**config.mk**
```make
export PLATFORM = asap7
export DESIGN_NAME = fpga_tx_controller_flat
export DESIGN_NICKNAME = d
export VERILOG_FILES = /design/src/rtl/fpga_link_pkg.sv /design/src/rtl/fpga_tx_controller_if.sv /design/src/rtl/fpga_baud_counter.sv /design/src/rtl/fpga_tx_controller.sv /design/src/flat_wrapper.sv
export SDC_FILE = /design/constraint.sdc
export NUM_CORES = 1
export LEC_CHECK = 0
export BUFFER_PORTS_ARGS = -buffer_cell BUFx2_ASAP7_75t_R
export CORE_AREA = 3 3 7.1 7.3
export CORNER = BC
export CTS_BUF_LIST = BUFx8_ASAP7_75t_R
export CTS_CLUSTER_DIAMETER = 20
export CTS_CLUSTER_SIZE = 25
export DETAILED_ROUTE_END_ITERATION = 16
export DIE_AREA = 0 0 10.1 10.3
export HOLD_SLACK_MARGIN = 2.0
export PLACE_DENSITY = 0.85
export SLEW_MARGIN = 20
export SYNTH_ARGS = -nofsm -noshare
export SYNTH_HDL_FRONTEND = slang
export SYNTH_SLANG_ARGS = --single-unit
```
**constraint.sdc**
```tcl
# times in ps, capacitances in fF
create_clock -name clock -period 170 [get_ports clock]
set_input_delay 8.5 -clock clock [delete_from_list [all_inputs] [get_ports clock]]
set_output_delay 8.5 -clock clock [all_outputs]
set_load 1 [all_outputs]
```
**src/rtl/fpga_link_pkg.sv**
```systemverilog
// Shared definitions for the FPGA-to-FPGA serial link controllers.
package fpga_link_pkg;

    typedef enum logic [2:0] {
        ST_IDLE,
        ST_LOAD,
        ST_START,
        ST_DATA,
        ST_STOP
    } link_state_e;

    localparam int DEF_CLKS_PER_BIT = 16;
    localparam int DEF_DATA_BITS    = 8;

    localparam logic LINE_IDLE  = 1'b1;
    localparam logic LINE_START = 1'b0;
    localparam logic LINE_STOP  = 1'b1;

endpackage

```
**src/rtl/fpga_tx_controller_if.sv**
```systemverilog
// Handshake and shift-register strobe bundle between the tx controller and its surroundings.
interface fpga_tx_controller_if;

    logic tx_valid;
    logic tx_ready;
    logic sr_load;
    logic sr_shift;
    logic sr_bit;
    logic tx_line;
    logic busy;
    logic tx_done;

    modport master (
        input  tx_valid,
        input  sr_bit,
        output tx_ready,
        output sr_load,
        output sr_shift,
        output tx_line,
        output busy,
        output tx_done
    );

    modport slave (
        output tx_valid,
        output sr_bit,
        input  tx_ready,
        input  sr_load,
        input  sr_shift,
        input  tx_line,
        input  busy,
        input  tx_done
    );

endinterface

```
**src/rtl/fpga_baud_counter.sv**
```systemverilog
// Bit-period counter: counts 0..CLKS_PER_BIT-1 while enabled, flags the last count.
module fpga_baud_counter #(
    parameter int CLKS_PER_BIT = 16
) (
    input  logic clock,
    input  logic reset,
    input  logic i_clear,
    input  logic i_enable,
    output logic o_tc
);

    localparam int W = (CLKS_PER_BIT > 1) ? $clog2(CLKS_PER_BIT) : 1;
    localparam logic [W-1:0] TC = W'(CLKS_PER_BIT - 1);

    logic [W-1:0] r_count;

    always_ff @(posedge clock or negedge reset) begin
        if (!reset) begin
            r_count <= '0;
        end else if (i_clear) begin
            r_count <= '0;
        end else if (i_enable) begin
            r_count <= r_count + W'(1);
        end
    end

    assign o_tc = i_enable && (r_count == TC);

endmodule

```
**src/rtl/fpga_tx_controller.sv**
```systemverilog
// Transmit sequencer: accepts a byte, strobes the shift register and frames start/data/stop on the line.
module fpga_tx_controller
    import fpga_link_pkg::*;
#(
    parameter int CLKS_PER_BIT = DEF_CLKS_PER_BIT,
    parameter int DATA_BITS    = DEF_DATA_BITS
) (
    input  logic                  clock,
    input  logic                  reset,
    fpga_tx_controller_if.master  bus
);

    localparam int BW = $clog2(DATA_BITS + 1);
    localparam logic [BW-1:0] LAST_BIT = BW'(DATA_BITS - 1);

    link_state_e   r_state;
    logic [BW-1:0] r_bit_cnt;
    logic          w_timing;
    logic          w_tc;
    logic          w_baud_clr;

    // Counter only runs in the timed states; clearing at terminal count restarts each bit period.
    assign w_timing   = (r_state == ST_START) || (r_state == ST_DATA) || (r_state == ST_STOP);
    assign w_baud_clr = !w_timing || w_tc;

    fpga_baud_counter #(
        .CLKS_PER_BIT (CLKS_PER_BIT)
    ) u_baud (
        .clock    (clock),
        .reset    (reset),
        .i_clear  (w_baud_clr),
        .i_enable (w_timing),
        .o_tc     (w_tc)
    );

    always_ff @(posedge clock or negedge reset) begin
        if (!reset) begin
            r_state   <= ST_IDLE;
            r_bit_cnt <= '0;
        end else begin
            case (r_state)
                ST_IDLE: begin
                    r_bit_cnt <= '0;
                    if (bus.tx_valid) r_state <= ST_LOAD;
                end
                ST_LOAD: begin
                    r_bit_cnt <= '0;
                    r_state   <= ST_START;
                end
                ST_START: begin
                    r_bit_cnt <= '0;
                    if (w_tc) r_state <= ST_DATA;
                end
                ST_DATA: begin
                    if (w_tc) begin
                        if (r_bit_cnt == LAST_BIT) begin
                            r_bit_cnt <= '0;
                            r_state   <= ST_STOP;
                        end else begin
                            r_bit_cnt <= r_bit_cnt + BW'(1);
                        end
                    end
                end
                ST_STOP: begin
                    r_bit_cnt <= '0;
                    if (w_tc) r_state <= ST_IDLE;
                end
                default: begin
                    r_bit_cnt <= '0;
                    r_state   <= ST_IDLE;
                end
            endcase
        end
    end

    // Strobes decode from registered state only, so reset forces them low immediately.
    assign bus.tx_ready = (r_state == ST_IDLE);
    assign bus.busy     = (r_state != ST_IDLE);
    assign bus.sr_load  = (r_state == ST_LOAD);
    assign bus.sr_shift = (r_state == ST_DATA) && w_tc;
    assign bus.tx_done  = (r_state == ST_STOP) && w_tc;

    always_comb begin
        bus.tx_line = LINE_IDLE;
        case (r_state)
            ST_START: bus.tx_line = LINE_START;
            ST_DATA:  bus.tx_line = bus.sr_bit;
            ST_STOP:  bus.tx_line = LINE_STOP;
            default:  bus.tx_line = LINE_IDLE;
        endcase
    end

endmodule
```
**src/flat_wrapper.sv**
```systemverilog
// flat-port wrapper written by rule: the top's interface ports become plain ports
module fpga_tx_controller_flat import fpga_link_pkg::*;
#(
    parameter int CLKS_PER_BIT = DEF_CLKS_PER_BIT,
    parameter int DATA_BITS    = DEF_DATA_BITS
)
  (clock, reset, bus_tx_valid, bus_sr_bit, bus_tx_ready, bus_sr_load, bus_sr_shift, bus_tx_line, bus_busy, bus_tx_done);
  fpga_tx_controller_if bus_i ();
  input  logic clock;
  input  logic reset;
  input wire logic [$bits(bus_i.tx_valid)-1:0] bus_tx_valid;
  input wire logic [$bits(bus_i.sr_bit)-1:0] bus_sr_bit;
  output wire logic [$bits(bus_i.tx_ready)-1:0] bus_tx_ready;
  output wire logic [$bits(bus_i.sr_load)-1:0] bus_sr_load;
  output wire logic [$bits(bus_i.sr_shift)-1:0] bus_sr_shift;
  output wire logic [$bits(bus_i.tx_line)-1:0] bus_tx_line;
  output wire logic [$bits(bus_i.busy)-1:0] bus_busy;
  output wire logic [$bits(bus_i.tx_done)-1:0] bus_tx_done;
  assign bus_i.tx_valid = bus_tx_valid;
  assign bus_i.sr_bit = bus_sr_bit;
  assign bus_tx_ready = bus_i.tx_ready;
  assign bus_sr_load = bus_i.sr_load;
  assign bus_sr_shift = bus_i.sr_shift;
  assign bus_tx_line = bus_i.tx_line;
  assign bus_busy = bus_i.busy;
  assign bus_tx_done = bus_i.tx_done;
  fpga_tx_controller #(.CLKS_PER_BIT(CLKS_PER_BIT), .DATA_BITS(DATA_BITS)) u_core (.clock(clock), .reset(reset), .bus(bus_i));
endmodule
```
* Word-level counts from Yosys, hierarchy flattened
Cells that the tools add are included.
** Word-level totals
- Register bits :: 11
- Output and inout port bits :: 6
- Word-level logic and storage cells :: 39
** Operators by class
- Add/subtract/negate cells :: 2
- Eq/ne operators :: 11
- Mux-type cells :: 12
- Reductions and logical operators :: 11
** Operators with widths (count)
- 4-bit 2-to-1 mux :: 5
- 3-bit 2-to-1 mux :: 5
- 3-bit one-hot mux with 5 select lines :: 1
- 4-bit by 1-bit adder with 4-bit output (second input constant) :: 2
- 3-bit by 2-bit equality test with 1-bit output (second input constant) :: 2
- 2-bit by 1-bit != test with 1-bit output (second input constant) :: 3
- 5-bit AND reduction :: 1
- 4-bit by 3-bit equality test with 1-bit output (second input constant) :: 1
- 4-bit equality test (second input constant) :: 1
- 2-bit != test (second input constant) :: 2
- 3-bit by 1-bit equality test with 1-bit output (second input constant) :: 1
- 3-bit equality test (second input constant) :: 1
- 1-bit logical AND :: 3
- 3-bit logical NOT :: 1
- 1-bit logical OR :: 3
- 3-bit nonzero test :: 1
- 1-bit one-hot mux with 2 select lines :: 1
- 2-bit nonzero test :: 1
- 1-bit logical NOT :: 1

* Longest topological paths before layout
Gate-level depths: netlist (run 1).
- Depth in word-level cells :: 6
- Depth in mapped cells :: 3
- Depth with buffers taken out :: 3

* Cells and area by module
From an unflattened synthesis (run 1), not the netlist that was laid out.
** Second synthesis, totals
- Cells, all modules :: 74
- Area, all modules :: 10.439 um2
** Modules (own cells, without submodules)
- fpga_tx_controller :: instances 1, cells each 53, area each 7.188 um2, sequential area each 2.654 um2
- fpga_baud_counter :: instances 1, cells each 21, area each 3.251 um2, sequential area each 1.516 um2

* Least setup slack after synthesis (run 1)
Ideal clock, no wire load.
- Kind :: register to register
- Start :: register u_core.u_baud.r_count[0]
- End :: register u_core.r_state[1]
- Arrival time :: 155.3 ps
- Slack :: 8.8 ps
- Stages on the path, launching flop included :: 4
- Cell sequence :: DFFASRHQNx1 > OR4x2 > OR5x1 > OA211x2
** Between the ends
- Word-level cells in the longest chain between the ends :: 4
- Elaborated cells between the ends (all ways) :: 6
- Classes of those cells :: eq/ne (4); reduce/logical (2)
** Ends and longest elaborated chain
- from (decl) :: line fpga_baud_counter.sv:15 : logic [W-1:0] r_count;
- from (signal assigned) :: line fpga_baud_counter.sv:23 : r_count <= r_count + W'(1);
- 4-bit equality test * :: line fpga_baud_counter.sv:27 : assign o_tc = i_enable && (r_count == TC);
- 1-bit logical AND * :: line fpga_baud_counter.sv:27
- 2-bit by 1-bit != test with 1-bit output (no line)
- 5-bit AND reduction (no line) *
- to (signal assigned) :: line fpga_tx_controller.sv:38 : r_state <= ST_IDLE;
- to (signal assigned) :: line fpga_tx_controller.sv:44 : if (bus.tx_valid) r_state <= ST_LOAD;
- to (signal assigned) :: line fpga_tx_controller.sv:48 : r_state <= ST_START;
- to (decl) :: line fpga_tx_controller.sv:16 : link_state_e r_state;
Every way passes the cells marked *; elsewhere a longest branch is shown, timed or not.
A chain may end at the register's enable or synchronous reset.

* Worst setup path after layout (run 1)
- Start :: register u_core.u_baud.r_count[0]
- End :: output bus_tx_done
** Between the ends
- Word-level cells in the longest chain between the ends :: 3
** Ends and longest elaborated chain
- 4-bit equality test :: line fpga_baud_counter.sv:27
- 1-bit logical AND :: line fpga_baud_counter.sv:27
- 1-bit logical AND :: line fpga_tx_controller.sv:81 : assign bus.tx_done = (r_state == ST_STOP) && w_tc;
- to (decl) :: line flat_wrapper.sv:18 : output wire logic [$bits(bus_i.tx_done)-1:0] bus_tx_done;
No other way between the ends.

==> impl_summary.log, run 1 <==
[metrics] outcome: finished with violations
[metrics] violated checks: negative setup slack
[metrics] residual overflow from global routing: 0
[metrics] max-cap violations: 0
[metrics] compound-gate portion of the synthesized area: 0.162
[metrics] area of the mapped netlist: 8.30 um^2
[metrics] All-Layer GR Usage: 0.0231
[metrics] Setup WS post-layout: -2.85 ps
[metrics] area growth from synthesis to final layout: 44.1%
[metrics] CTS Root Cell: BUFx8
[metrics] Slew Viols, Final: 0
[metrics] fraction of layout instances using a drive strength above 1: 0.506
[metrics] clock network fraction of design power: 0.233
[metrics] critical path startpoint category: flop
[metrics] later-pin clock latency in the skew report: 33 ps
[metrics] post-synthesis share of cell area spent on xor and xnor gates: 0.0193
[metrics] TritonCTS clock tree: built
[metrics] yosys synthesis warning count: 1
[metrics] part of the Yosys area used for sequential elements: 0.503
[metrics] iteration count of the initial detailed-routing pass: 4
[metrics] final-layout fill cell count: 72
[metrics] core area: 16.4 um^2
[metrics] Final Hold Viols: 0
[metrics] placed wire-length estimate after detailed placement: 131 um
[metrics] Flop pwr share: 0.349
[metrics] via count of the first global-routing pass: 643
[metrics] mean post-synth cell area: 0.154 um^2
[metrics] required time of the critical path: 162 ps
[metrics] cell type with the highest aggregate area in the netlist: DFFASRHQNx1
[metrics] instance area at placement: 10.4 um^2
[metrics] net load switching power: 0.157 mW
[metrics] Iteration-0 DRC Markers: 5
[metrics] number of vias in the routed layout: 658
[metrics] die extent in y: 10.3 um
[metrics] VDD IR max: 12900 uV
[metrics] maximum fanout along the worst path: 3
[metrics] power density cells: 41900 nW/um^2
[metrics] CTS H-tree depth: 1
[metrics] largest cells by area after synthesis: DFFASRHQNx1 50%, OA211x2 7.0%, AND3x1 5.3%
[metrics] CTS sink count: 11
[metrics] category of the most critical setup path: reg2out
[metrics] RSZ-0062 raised after global routing: true
[metrics] count of port buffers added during placement: 9
[metrics] largest family of logic cells by synthesized area: simple AND/OR/NAND/NOR gates
[metrics] RD Place Congestion: 0.492
[metrics] final design instance area without fill: 12.0 um^2
[metrics] number of core rows: 15
[metrics] die area: 104 um^2
[metrics] worst min-delay path class: in2async
[metrics] timing-limited maximum frequency: 5790 MHz
[metrics] crit path capture type: output port
[metrics] setup_tns: -5.01 ps
[metrics] worst rel slew slack: 0.830
[metrics] cell internal pwr: 0.344 mW
[metrics] fraction of synthesized cell area taken by the top area cell type: 0.503
[metrics] remaining design rule violation count: 0
[metrics] part of the power in combinational logic: 0.417
[metrics] number of nets in the layout: 94
[metrics] Diodes inserted: 0
[metrics] post-synthesis simple-gate area fraction: 0.281
[metrics] instance count of the mapped netlist: 54
[metrics] largest stage delay on the critical path: 42 ps
[metrics] CP most frequent cell: BUFx3
[metrics] transition time at the pin with the least slew margin: 54.5 ps
[metrics] setup violators final: 2
[metrics] Switching Share: 0.313
[metrics] post-detailed-route count of antenna-violating nets: 0
[metrics] maximum number of pins on one net before global-route repair: 12
[metrics] routed wire length: 183 um
[metrics] maximum clock insertion buffer count: 2
[metrics] fraction of the mapped netlist area in adder cells: 0
[metrics] width of the die: 10.1 um
[metrics] Distinct cells, synth: 20
[metrics] final core utilization: 0.729
[metrics] global-route wire length before repair: 302 um
[metrics] Worst Skew: 1.29 ps
[metrics] Period Utilization, post-route: 1.02
[metrics] Leakage Power: 6.64 nW
[metrics] CP max-delay cell: DFFASRHQNx1
[metrics] total CTS buffers: 3
[metrics] via-per-instance ratio: 5.53
[metrics] number of placed I/O pins: 10
[metrics] min cycle time layout: 173 ps
[metrics] Worst EP arrival: 164 ps
[metrics] minimum setup slack after placement: 11.9 ps
[metrics] effective utilization at floorplan: 0.506
[metrics] clock transition time at the flip-flop clock pins of the worst setup and hold paths: 9 ps
[metrics] Critical path buffers and inverters: 2
[metrics] average wire per standard cell: 1.54 um
[metrics] cell-by-cell trace of the critical path: BUFx3, OR3x4, NOR2x2, AND2x2, BUFx3
[metrics] post-synthesis register bit count: 11
[metrics] Crit path max-delay family: simple AND/OR/NAND/NOR gates
flip-flops by register name, summed over array words and instances, names as in the netlist:
signal / flops
u_core.u_baud.r_count: 4
u_core.r_state: 3
u_core.r_bit_cnt: 4
layer usage:
layer,global-route usage,up-vias,wire length [um]
M7,0,-,0
M6,0,0,0
M5,0.00874,0,6
M4,0.0141,12,14
M3,0.0485,45,105
M2,0.0408,352,57
M1,-,249,-
synth_stat cells (all sizes together):
cell type   n
AND3        5
TIEHI       1
NAND3       1
OR3         1
INV         4
NOR2        2
AND2        3
XOR2        1
OR4         1
OR2         3
AO21        2
NAND2       5
OAI21       2
OR5         2
OA211       5
DFFASRHQN  11
BUF         1
AND4        1
OAI22       1
OA21        2
stage by stage:
stage | power (mW) | hold WS (ps) | std cells
after floorplan | 0.313 | -8.40 | 64
after global placement | 0.343 | 13.3 | 104
after detailed placement | 0.346 | 13.2 | 104
after CTS | 0.494 | 11.3 | 117
after global routing | 0.514 | 13.3 | 119
final | 0.501 | 10.6 | 119
repair_timing:
| action | in CTS | in global routing |
|---|---|---|
| pin swaps | 1 | 0 |
| setup endpoints to repair | 2 | 2 |
| endpoints found under the hold margin | 12 | 0 |
| setup buffers | 5 | 2 |
| resized for setup | 4 | 1 |
| hold buffers | 4 | 0 |
kinds of logic after synthesis:
logic type	after synthesis
flip-flops	11
AO/OA/AOI/OAI	12
buffers and inverters	5
other	1
AND/OR/NAND/NOR	24
XOR/XNOR	1
path summary, 6_finish.rpt:
| path | startpoint | to | slack (ps) | cells past startpoint |
|---|---|---|---|---|
| setup / recovery | u_core.u_baud.r_count[0]$_DFF_PN0_ | bus_tx_done | -3 | 5 |
| hold / removal | reset | u_core.r_state[2]$_DFFE_PN0P_ | 11 | 4 |
| setup reg to reg | u_core.u_baud.r_count[1]$_DFF_PN0_ | u_core.r_state[1]$_DFFE_PN0P_ | 6 | 4 |
| hold reg to reg | u_core.r_bit_cnt[0]$_DFFE_PN0P_ | u_core.r_bit_cnt[0]$_DFFE_PN0P_ | 52 | 2 |
| max in group asynchronous | reset | u_core.r_bit_cnt[3]$_DFFE_PN0P_ | 148 | 4 |
| min in group clock | bus_tx_valid | u_core.r_state[0]$_DFFE_PN0P_ | 14 | 4 |
power groups by stage:
stage          Clock (mW)  Sequential [mW]  Combinational [mW]
6_report            0.117            0.175               0.209
5_1_grt             0.121            0.177               0.216
4_1_cts             0.117            0.175               0.202
3_5_place_dp            0            0.185               0.161
3_3_place_gp            0            0.184               0.159
2_1_floorplan           0            0.182               0.131
layout by cell type, fill, tap and decap left out:
cell type    instances
XOR2x2               1
OA211x2              5
OR3x4                1
AND4x2               1
BUFx8                3
NAND3x1              1
OAI21x1              2
OR5x1                2
OR2x2                3
AND2x2               3
OAI22x1              1
NAND2x1              5
AO21x1               2
AND3x2               1
OR4x2                1
DFFASRHQNx1         11
INVx2                1
NOR2x2               1
INVx1                4
OA21x2               2
TIEHIx1             11
BUFx2               11
AND3x1               4
NOR2x1               1
BUFx3               11
final cells by class:
type / instances / area (um^2) / area share
Clock buffer: 3 / 0.525 / 0.0439
Inverter: 4 / 0.190 / 0.0159
Tap cell: 30 / 0.875 / 0.0732
Sequential cell: 11 / 4.17 / 0.349
Clock inverter: 1 / 0.0437 / 0.00366
Timing Repair Buffer: 22 / 1.76 / 0.148
Tie cell: 11 / 0.481 / 0.0402
Multi-Input combinational cell: 37 / 3.91 / 0.327
worst register-to-register path: cells and delay by family, from the launching register on:
family	cells	stage delay, ps
and+or+nand+nor	2	73
DFF	1	42
AOI/OAI and AO/OA	1	26
buffers and inverters	1	19
Note: power is estimated with default switching activity, not from simulation.
==> inputs of run 2 (changes only) <==
--- a/config.mk
+++ b/config.mk
@@ -6,16 +6,18 @@
 export NUM_CORES = 1
 export LEC_CHECK = 0
 export BUFFER_PORTS_ARGS = -buffer_cell BUFx2_ASAP7_75t_R
-export CORE_AREA = 3 3 7.1 7.3
+export CAP_MARGIN = 15
+export CORE_UTILIZATION = 55
 export CORNER = BC
 export CTS_BUF_LIST = BUFx8_ASAP7_75t_R
 export CTS_CLUSTER_DIAMETER = 20
 export CTS_CLUSTER_SIZE = 25
 export DETAILED_ROUTE_END_ITERATION = 16
-export DIE_AREA = 0 0 10.1 10.3
 export HOLD_SLACK_MARGIN = 2.0
-export PLACE_DENSITY = 0.85
+export PLACE_DENSITY = 0.89
 export SLEW_MARGIN = 20
 export SYNTH_ARGS = -nofsm -noshare
 export SYNTH_HDL_FRONTEND = slang
+export SYNTH_HIERARCHICAL = 1
+export SYNTH_MINIMUM_KEEP_SIZE = 0
 export SYNTH_SLANG_ARGS = --single-unit
==> run 2 against run 1 <==
The flow still finishes with violations (negative setup slack). Final area up 34%. Wire length grew 62%. Sequential power down 29%. Critical path depth grew 5. Via count increased by 43%.
==> impl_summary.log, run 2 <==
[metrics] outcome: finished with violations
[metrics] violated checks: negative setup slack
[metrics] Slew Viols, Final: 0
[metrics] later-pin clock latency in the skew report: 32 ps
[metrics] Crit Reg-Reg Startpoint: u_core/r_state[2]$_DFFE_PN0P_
[metrics] CTS H-tree depth: 1
[metrics] most common cell after layout, fill and taps aside: BUFx3
[metrics] largest cells by area after synthesis: DFFASRHQNx1 40%, AND2x2 5.0%, AO31x2 4.5%
[metrics] TritonCTS clock tree: built
[metrics] Worst EP arrival: 259 ps
[metrics] Period Utilization, post-route: 1.41
[metrics] total CTS buffers: 3
[metrics] number of placed I/O pins: 10
[metrics] routed wire length: 297 um
[metrics] global-route wire length before repair: 372 um
[metrics] cell type with the highest aggregate area in the netlist: DFFASRHQNx1
[metrics] M3 Wirelength: 161 um
[metrics] leading cell types by count after synthesis: 11 x DFFASRHQNx1, 10 x INVx1, 6 x AND2x2, 4 x AND3x1, 4 x OAI21x1
[metrics] depth of the most critical reg-to-reg path: 10
[metrics] Diodes inserted: 0
[metrics] placed wire-length estimate after detailed placement: 159 um
[metrics] setup violators final: 15
[metrics] count of port buffers added during placement: 9
[metrics] Worst Skew: 0.904 ps
[metrics] number of nets in the layout: 129
[metrics] RSZ-0062 raised after global routing: true
[metrics] core area: 17.5 um^2
[metrics] die extent in y: 6.36 um
[metrics] clock transition time at the flip-flop clock pins of the worst setup and hold paths: 9 ps
[metrics] setup_tns: -853 ps
[metrics] worst rel slew slack: 0.869
[metrics] crit path capture type: flop
[metrics] power density cells: 46200 nW/um^2
[metrics] Leakage Power: 10.4 nW
[metrics] origin of the worst setup path: u_core/r_state[2]$_DFFE_PN0P_
[metrics] CTS sink count: 11
[metrics] top library cells by usage in the layout, fill and taps aside: 24 x BUFx3, 11 x DFFASRHQNx1, 11 x TIEHIx1, 8 x BUFx2
[metrics] part of the Yosys area used for sequential elements: 0.399
[metrics] average wire per standard cell: 1.93 um
[metrics] category of the most critical setup path: reg2reg
[metrics] cell-by-cell trace of the critical path: BUFx3, AND2x4, OR2x6, INVx4, OR5x1, INVx2, INVx2, OR3x1, XOR2x2, AND2x2
[metrics] fraction of layout instances using a drive strength above 1: 0.573
[metrics] Iteration-0 DRC Markers: 10
[metrics] die area: 40.4 um^2
[metrics] Crit path max-delay family: simple AND/OR/NAND/NOR gates
[metrics] post-detailed-route count of antenna-violating nets: 0
[metrics] area of the mapped netlist: 10.4 um^2
[metrics] area growth from synthesis to final layout: 53.9%
[metrics] CTS Root Cell: BUFx8
[metrics] post-synthesis register bit count: 11
[metrics] critical path startpoint category: flop
[metrics] minimum setup slack after placement: -57.9 ps
[metrics] registers with the most flip-flops: u_core/r_bit_cnt (4), u_core/u_baud/r_count (4), u_core/r_state (3)
[metrics] Setup WS post-layout: -69.0 ps
[metrics] worst min-delay path class: in2async
[metrics] Final Hold Viols: 0
[metrics] via-per-instance ratio: 6.12
[metrics] CP max-delay cell: DFFASRHQNx1
[metrics] Main synth FF type: DFFASRHQNx1
[metrics] largest stage delay on the critical path: 53 ps
[metrics] most common cell in the netlist: DFFASRHQNx1
[metrics] max-cap violations: 0
[metrics] width of the die: 6.36 um
[metrics] yosys synthesis warning count: 34
[metrics] post-route worst hold slack: 11.1 ps
[metrics] maximum clock insertion buffer count: 2
[metrics] Distinct cells, synth: 26
[metrics] instance count on the critical path: 10
[metrics] effective utilization at floorplan: 0.597
[metrics] maximum fanout along the worst path: 3
[metrics] fraction of synthesized cell area taken by the top area cell type: 0.399
[metrics] VDD IR max: 15400 uV
[metrics] transition time at the pin with the least slew margin: 41.9 ps
[metrics] fraction of registers with async set or reset after synthesis: 1.00
[metrics] number of vias in the routed layout: 942
[metrics] via count of the first global-routing pass: 749
[metrics] CP most frequent cell: INVx2
[metrics] required time of the critical path: 190 ps
[metrics] final-layout fill cell count: 49
[metrics] All-Layer GR Usage: 0.0753
[metrics] iteration count of the initial detailed-routing pass: 3
[metrics] Critical path buffers and inverters: 4
[metrics] number of core rows: 15
[metrics] maximum number of pins on one net before global-route repair: 12
[metrics] instance count of the mapped netlist: 74
[metrics] RD Place Congestion: 0.488
[metrics] final core utilization: 0.918
[metrics] timing-limited maximum frequency: 4180 MHz
[metrics] remaining design rule violation count: 0
[metrics] M4 WL: 29 um
[metrics] mean post-synth cell area: 0.141 um^2
[metrics] residual overflow from global routing: 0
[metrics] total routed wire length on the M2 layer: 94 um
[metrics] min cycle time layout: 239 ps
-- run 2: metrics by stage --
stage,total power [mW],std cells,cell area [um^2]
after detailed placement,0.521,136,13.7
after CTS,0.663,148,15.3
final,0.743,154,16.1
after floorplan,0.420,83,11.1
after global routing,0.754,154,16.1
after global placement,0.513,136,13.7
-- run 2: final timing paths --
check                                                  endpoint  slack, ps
max                             u_core/r_bit_cnt[2]$_DFFE_PN0P_        -69
max in group asynchronous       u_core/r_bit_cnt[0]$_DFFE_PN0P_        149
min                        u_core/u_baud/r_count[2]$_DFFE_PN0P_         11
max reg2reg                     u_core/r_bit_cnt[2]$_DFFE_PN0P_        -69
min reg2reg                     u_core/r_bit_cnt[1]$_DFFE_PN0P_         53
min in group clock                u_core/r_state[0]$_DFFE_PN0P_         18
-- run 2: cells by family (layout without fill, tap and decap cells) --
group,after synthesis,count (layout),synth area share
and+or+nand+nor,29,29,0.278
buffers and inverters,17,58,0.110
AOI/OAI and AO/OA,11,11,0.142
DFF,11,11,0.399
xor gates and xnor gates,4,4,0.0615
other,2,11,0.00838
-- run 2: worst register-to-register path, stage delays in order, from the launching register on --
cell and delay [ps]:
DFFASRHQNx1 53, BUFx3 21, AND2x4 15, OR2x6 17, INVx4 5, OR5x1 32, INVx2 12, INVx2 9
OR3x1 24, XOR2x2 25, AND2x2 14
-- run 2: per-layer routing --
layer  share of wire  track usage
M2              0.32        0.151
M3              0.54        0.155
M4             0.098       0.0268
M5             0.037       0.0348
M6                 0            0
M7                 0            0
-- run 2: cell type report --
type	count	area (um^2)	area share
Clock buffer	3	0.525	0.0327
Clock inverter	1	0.0437	0.00272
Inverter	14	0.816	0.0508
Multi-Input combinational cell	44	5.34	0.332
Sequential cell	11	4.17	0.260
Tap cell	30	0.875	0.0544
Tie cell	11	0.481	0.0299
Timing Repair Buffer	40	3.82	0.238
-- run 2: power by group --
| group | leakage [nW] | internal, mW | switching, mW |
|---|---|---|---|
| clock network | 0.473 | 0.0810 | 0.0373 |
| registers | 1.16 | 0.104 | 0.0194 |
| logic | 8.74 | 0.271 | 0.230 |
-- run 2: timing repair --
action,in CTS,in global routing
endpoints found under the hold margin,11,0
setup buffers,6,8
endpoints found under the setup margin,14,14
hold buffers,3,0
pin swaps,4,2
gates resized for setup,11,7
==> inputs of run 3 (changes only) <==
--- a/config.mk
+++ b/config.mk
@@ -5,7 +5,7 @@
 export SDC_FILE = /design/constraint.sdc
 export NUM_CORES = 1
 export LEC_CHECK = 0
-export BUFFER_PORTS_ARGS = -buffer_cell BUFx2_ASAP7_75t_R
+export BUFFER_PORTS_ARGS = -buffer_cell BUFx4_ASAP7_75t_R
 export CAP_MARGIN = 15
 export CORE_UTILIZATION = 55
 export CORNER = BC
==> run 3 against run 2 <==
The flow still finishes with violations (negative setup slack). Flip-flop and latch count unchanged. Critical endpoint unchanged. Register-to-register slack better by 9 ps. Sequential share of layout area rose by 0.83 points. Critical path type unchanged. Sequential power barely moved. Critical path depth is the same. Final cell count fell by 3.9%. Via count fell by 13%. Die area stayed put. Global-route usage barely moved. Core utilization is 2.8 points lower. Fmax rose by 4.0%.
==> impl_summary.log, run 3 (same netlist as run 2, synthesis figures left out) <==
[metrics] outcome: finished with violations
[metrics] violated checks: negative setup slack
[metrics] via-per-instance ratio: 5.54
[metrics] critical path startpoint category: flop
[metrics] die area: 40.4 um^2
[metrics] M3 Wirelength: 136 um
[metrics] Period Utilization, post-route: 1.35
[metrics] average wire per standard cell: 1.65 um
[metrics] net load switching power: 0.265 mW
[metrics] final design instance area without fill: 15.6 um^2
[metrics] iteration count of the initial detailed-routing pass: 3
[metrics] area growth from synthesis to final layout: 49.2%
[metrics] Worst EP arrival: 249 ps
[metrics] via count of the first global-routing pass: 822
[metrics] CTS sink count: 11
[metrics] width of the die: 6.36 um
[metrics] part of the power in combinational logic: 0.650
[metrics] worst rel slew slack: 0.878
[metrics] maximum fanout along the worst path: 3
[metrics] Sequential Area: 4.17 um^2
[metrics] post-detailed-route count of antenna-violating nets: 0
[metrics] multi-input combinational cell area: 5.39 um^2
[metrics] number of nets in the layout: 123
[metrics] number of core rows: 15
[metrics] M4 WL: 19 um
[metrics] VDD IR max: 12400 uV
[metrics] final-layout fill cell count: 53
[metrics] residual overflow from global routing: 0
[metrics] post-route worst hold slack: 4.06 ps
[metrics] RSZ-0062 raised after global routing: true
[metrics] placed wire-length estimate after detailed placement: 155 um
[metrics] power density cells: 44300 nW/um^2
[metrics] top library cells by usage in the layout, fill and taps aside: 21 x BUFx3, 11 x DFFASRHQNx1, 11 x TIEHIx1, 8 x INVx1, 7 x BUFx4
[metrics] Flop pwr share: 0.179
[metrics] maximum clock insertion buffer count: 2
[metrics] setup violators final: 14
[metrics] worst min-delay path class: in2async
[metrics] min cycle time layout: 230 ps
[metrics] Slew Viols, Final: 0
[metrics] setup_tns: -694 ps
[metrics] core area: 17.5 um^2
[metrics] final core utilization: 0.890
[metrics] Final Hold Viols: 0
[metrics] maximum number of pins on one net before global-route repair: 12
[metrics] Iteration-0 DRC Markers: 50
[metrics] Worst Skew: 1.01 ps
[metrics] CTS Root Cell: BUFx8
[metrics] cell internal pwr: 0.426 mW
[metrics] All-Layer GR Usage: 0.0755
[metrics] routed wire length: 244 um
[metrics] total routed wire length on the M2 layer: 78 um
[metrics] total chip power: 0.690 mW
[metrics] effective utilization at floorplan: 0.597
[metrics] number of placed I/O pins: 10
[metrics] clock transition time at the flip-flop clock pins of the worst setup and hold paths: 9 ps
[metrics] Diodes inserted: 0
[metrics] Setup WS post-layout: -59.8 ps
[metrics] remaining design rule violation count: 0
[metrics] die extent in y: 6.36 um
[metrics] max-cap violations: 0
[metrics] timing-limited maximum frequency: 4350 MHz
[metrics] number of vias in the routed layout: 820
[metrics] transition time at the pin with the least slew margin: 39.1 ps
[metrics] CTS H-tree depth: 1
[metrics] Switching Share: 0.384
[metrics] category of the most critical setup path: reg2reg
[metrics] fraction of layout instances using a drive strength above 1: 0.542
[metrics] clock network fraction of design power: 0.171
[metrics] registers with the most flip-flops: u_core/r_bit_cnt (4), u_core/u_baud/r_count (4), u_core/r_state (3)
[metrics] required time of the critical path: 189 ps
[metrics] later-pin clock latency in the skew report: 33 ps
[metrics] instance area at placement: 13.8 um^2
[metrics] global-route wire length before repair: 376 um
[metrics] most common cell after layout, fill and taps aside: BUFx3
[metrics] RD Place Congestion: 0.483
[metrics] count of port buffers added during placement: 9
[metrics] TritonCTS clock tree: built
[metrics] Leakage Power: 9.90 nW
[metrics] crit path capture type: flop
[metrics] top routing layer used: M5
[metrics] total CTS buffers: 3
## run 3: repair_timing
item,CTS,global route
pin swaps,5,3
gates resized for setup,8,3
hold buffers,2,0
setup endpoints to repair,14,14
setup buffers,6,3
endpoints found under the hold margin,11,0
## run 3: final timing paths
| kind | slack, ps | to | from | cells past startpoint |
|---|---|---|---|---|
| max | -60 | u_core/r_bit_cnt[2]$_DFFE_PN0P_ | u_core/r_state[2]$_DFFE_PN0P_ | 10 |
| min | 4 | u_core/r_state[1]$_DFFE_PN0P_ | reset | 3 |
| max reg2reg | -60 | u_core/r_bit_cnt[2]$_DFFE_PN0P_ | u_core/r_state[2]$_DFFE_PN0P_ | 10 |
| min reg2reg | 53 | u_core/u_baud/r_count[2]$_DFFE_PN0P_ | u_core/u_baud/r_count[2]$_DFFE_PN0P_ | 2 |
| max in group asynchronous | 156 | u_core/u_baud/r_count[1]$_DFFE_PN0P_ | reset | 3 |
| min in group clock | 24 | u_core/r_state[1]$_DFFE_PN0P_ | bus_tx_valid | 4 |
## run 3: routing by layer
metal	GRT usage	vias up
M5	0.0327	0
M2	0.154	437
M6	0	0
M4	0.0227	11
M1	-	318
M3	0.157	54
M7	0	-
## run 3: critical path, cell delays in order (launching register included)
cell	delay (ps)
DFFASRHQNx1	53
INVx4	9
AND3x4	20
OR2x6	17
INVx4	4
OR5x1	31
INVx2	11
INVx2	6
OR3x1	22
XOR2x2	25
AND2x2	14
## run 3: power by group through the flow
stage,sequential [mW],combinational (mW),clock (mW)
floorplan,0.125,0.295,0
global placement,0.125,0.389,0
detailed placement,0.126,0.395,0
CTS,0.123,0.426,0.118
global route,0.125,0.459,0.120
finish,0.124,0.449,0.118
## run 3: area by class of cell
type	instances	share of cell area
multi-input cells	44	0.346
clock inverters	1	0.00281
tie cells	11	0.0309
well taps	30	0.0562
inverters	14	0.0515
clock buffers	3	0.0337
repair buffers	34	0.211
flip-flops and latches	11	0.268
## run 3: stage by stage
stage | setup slack, ps | std cells
finish | -59.8 | 148
global placement | -55.9 | 134
detailed placement | -56.7 | 134
global route | -63.5 | 148
CTS | -58.7 | 146
floorplan | -66.4 | 83
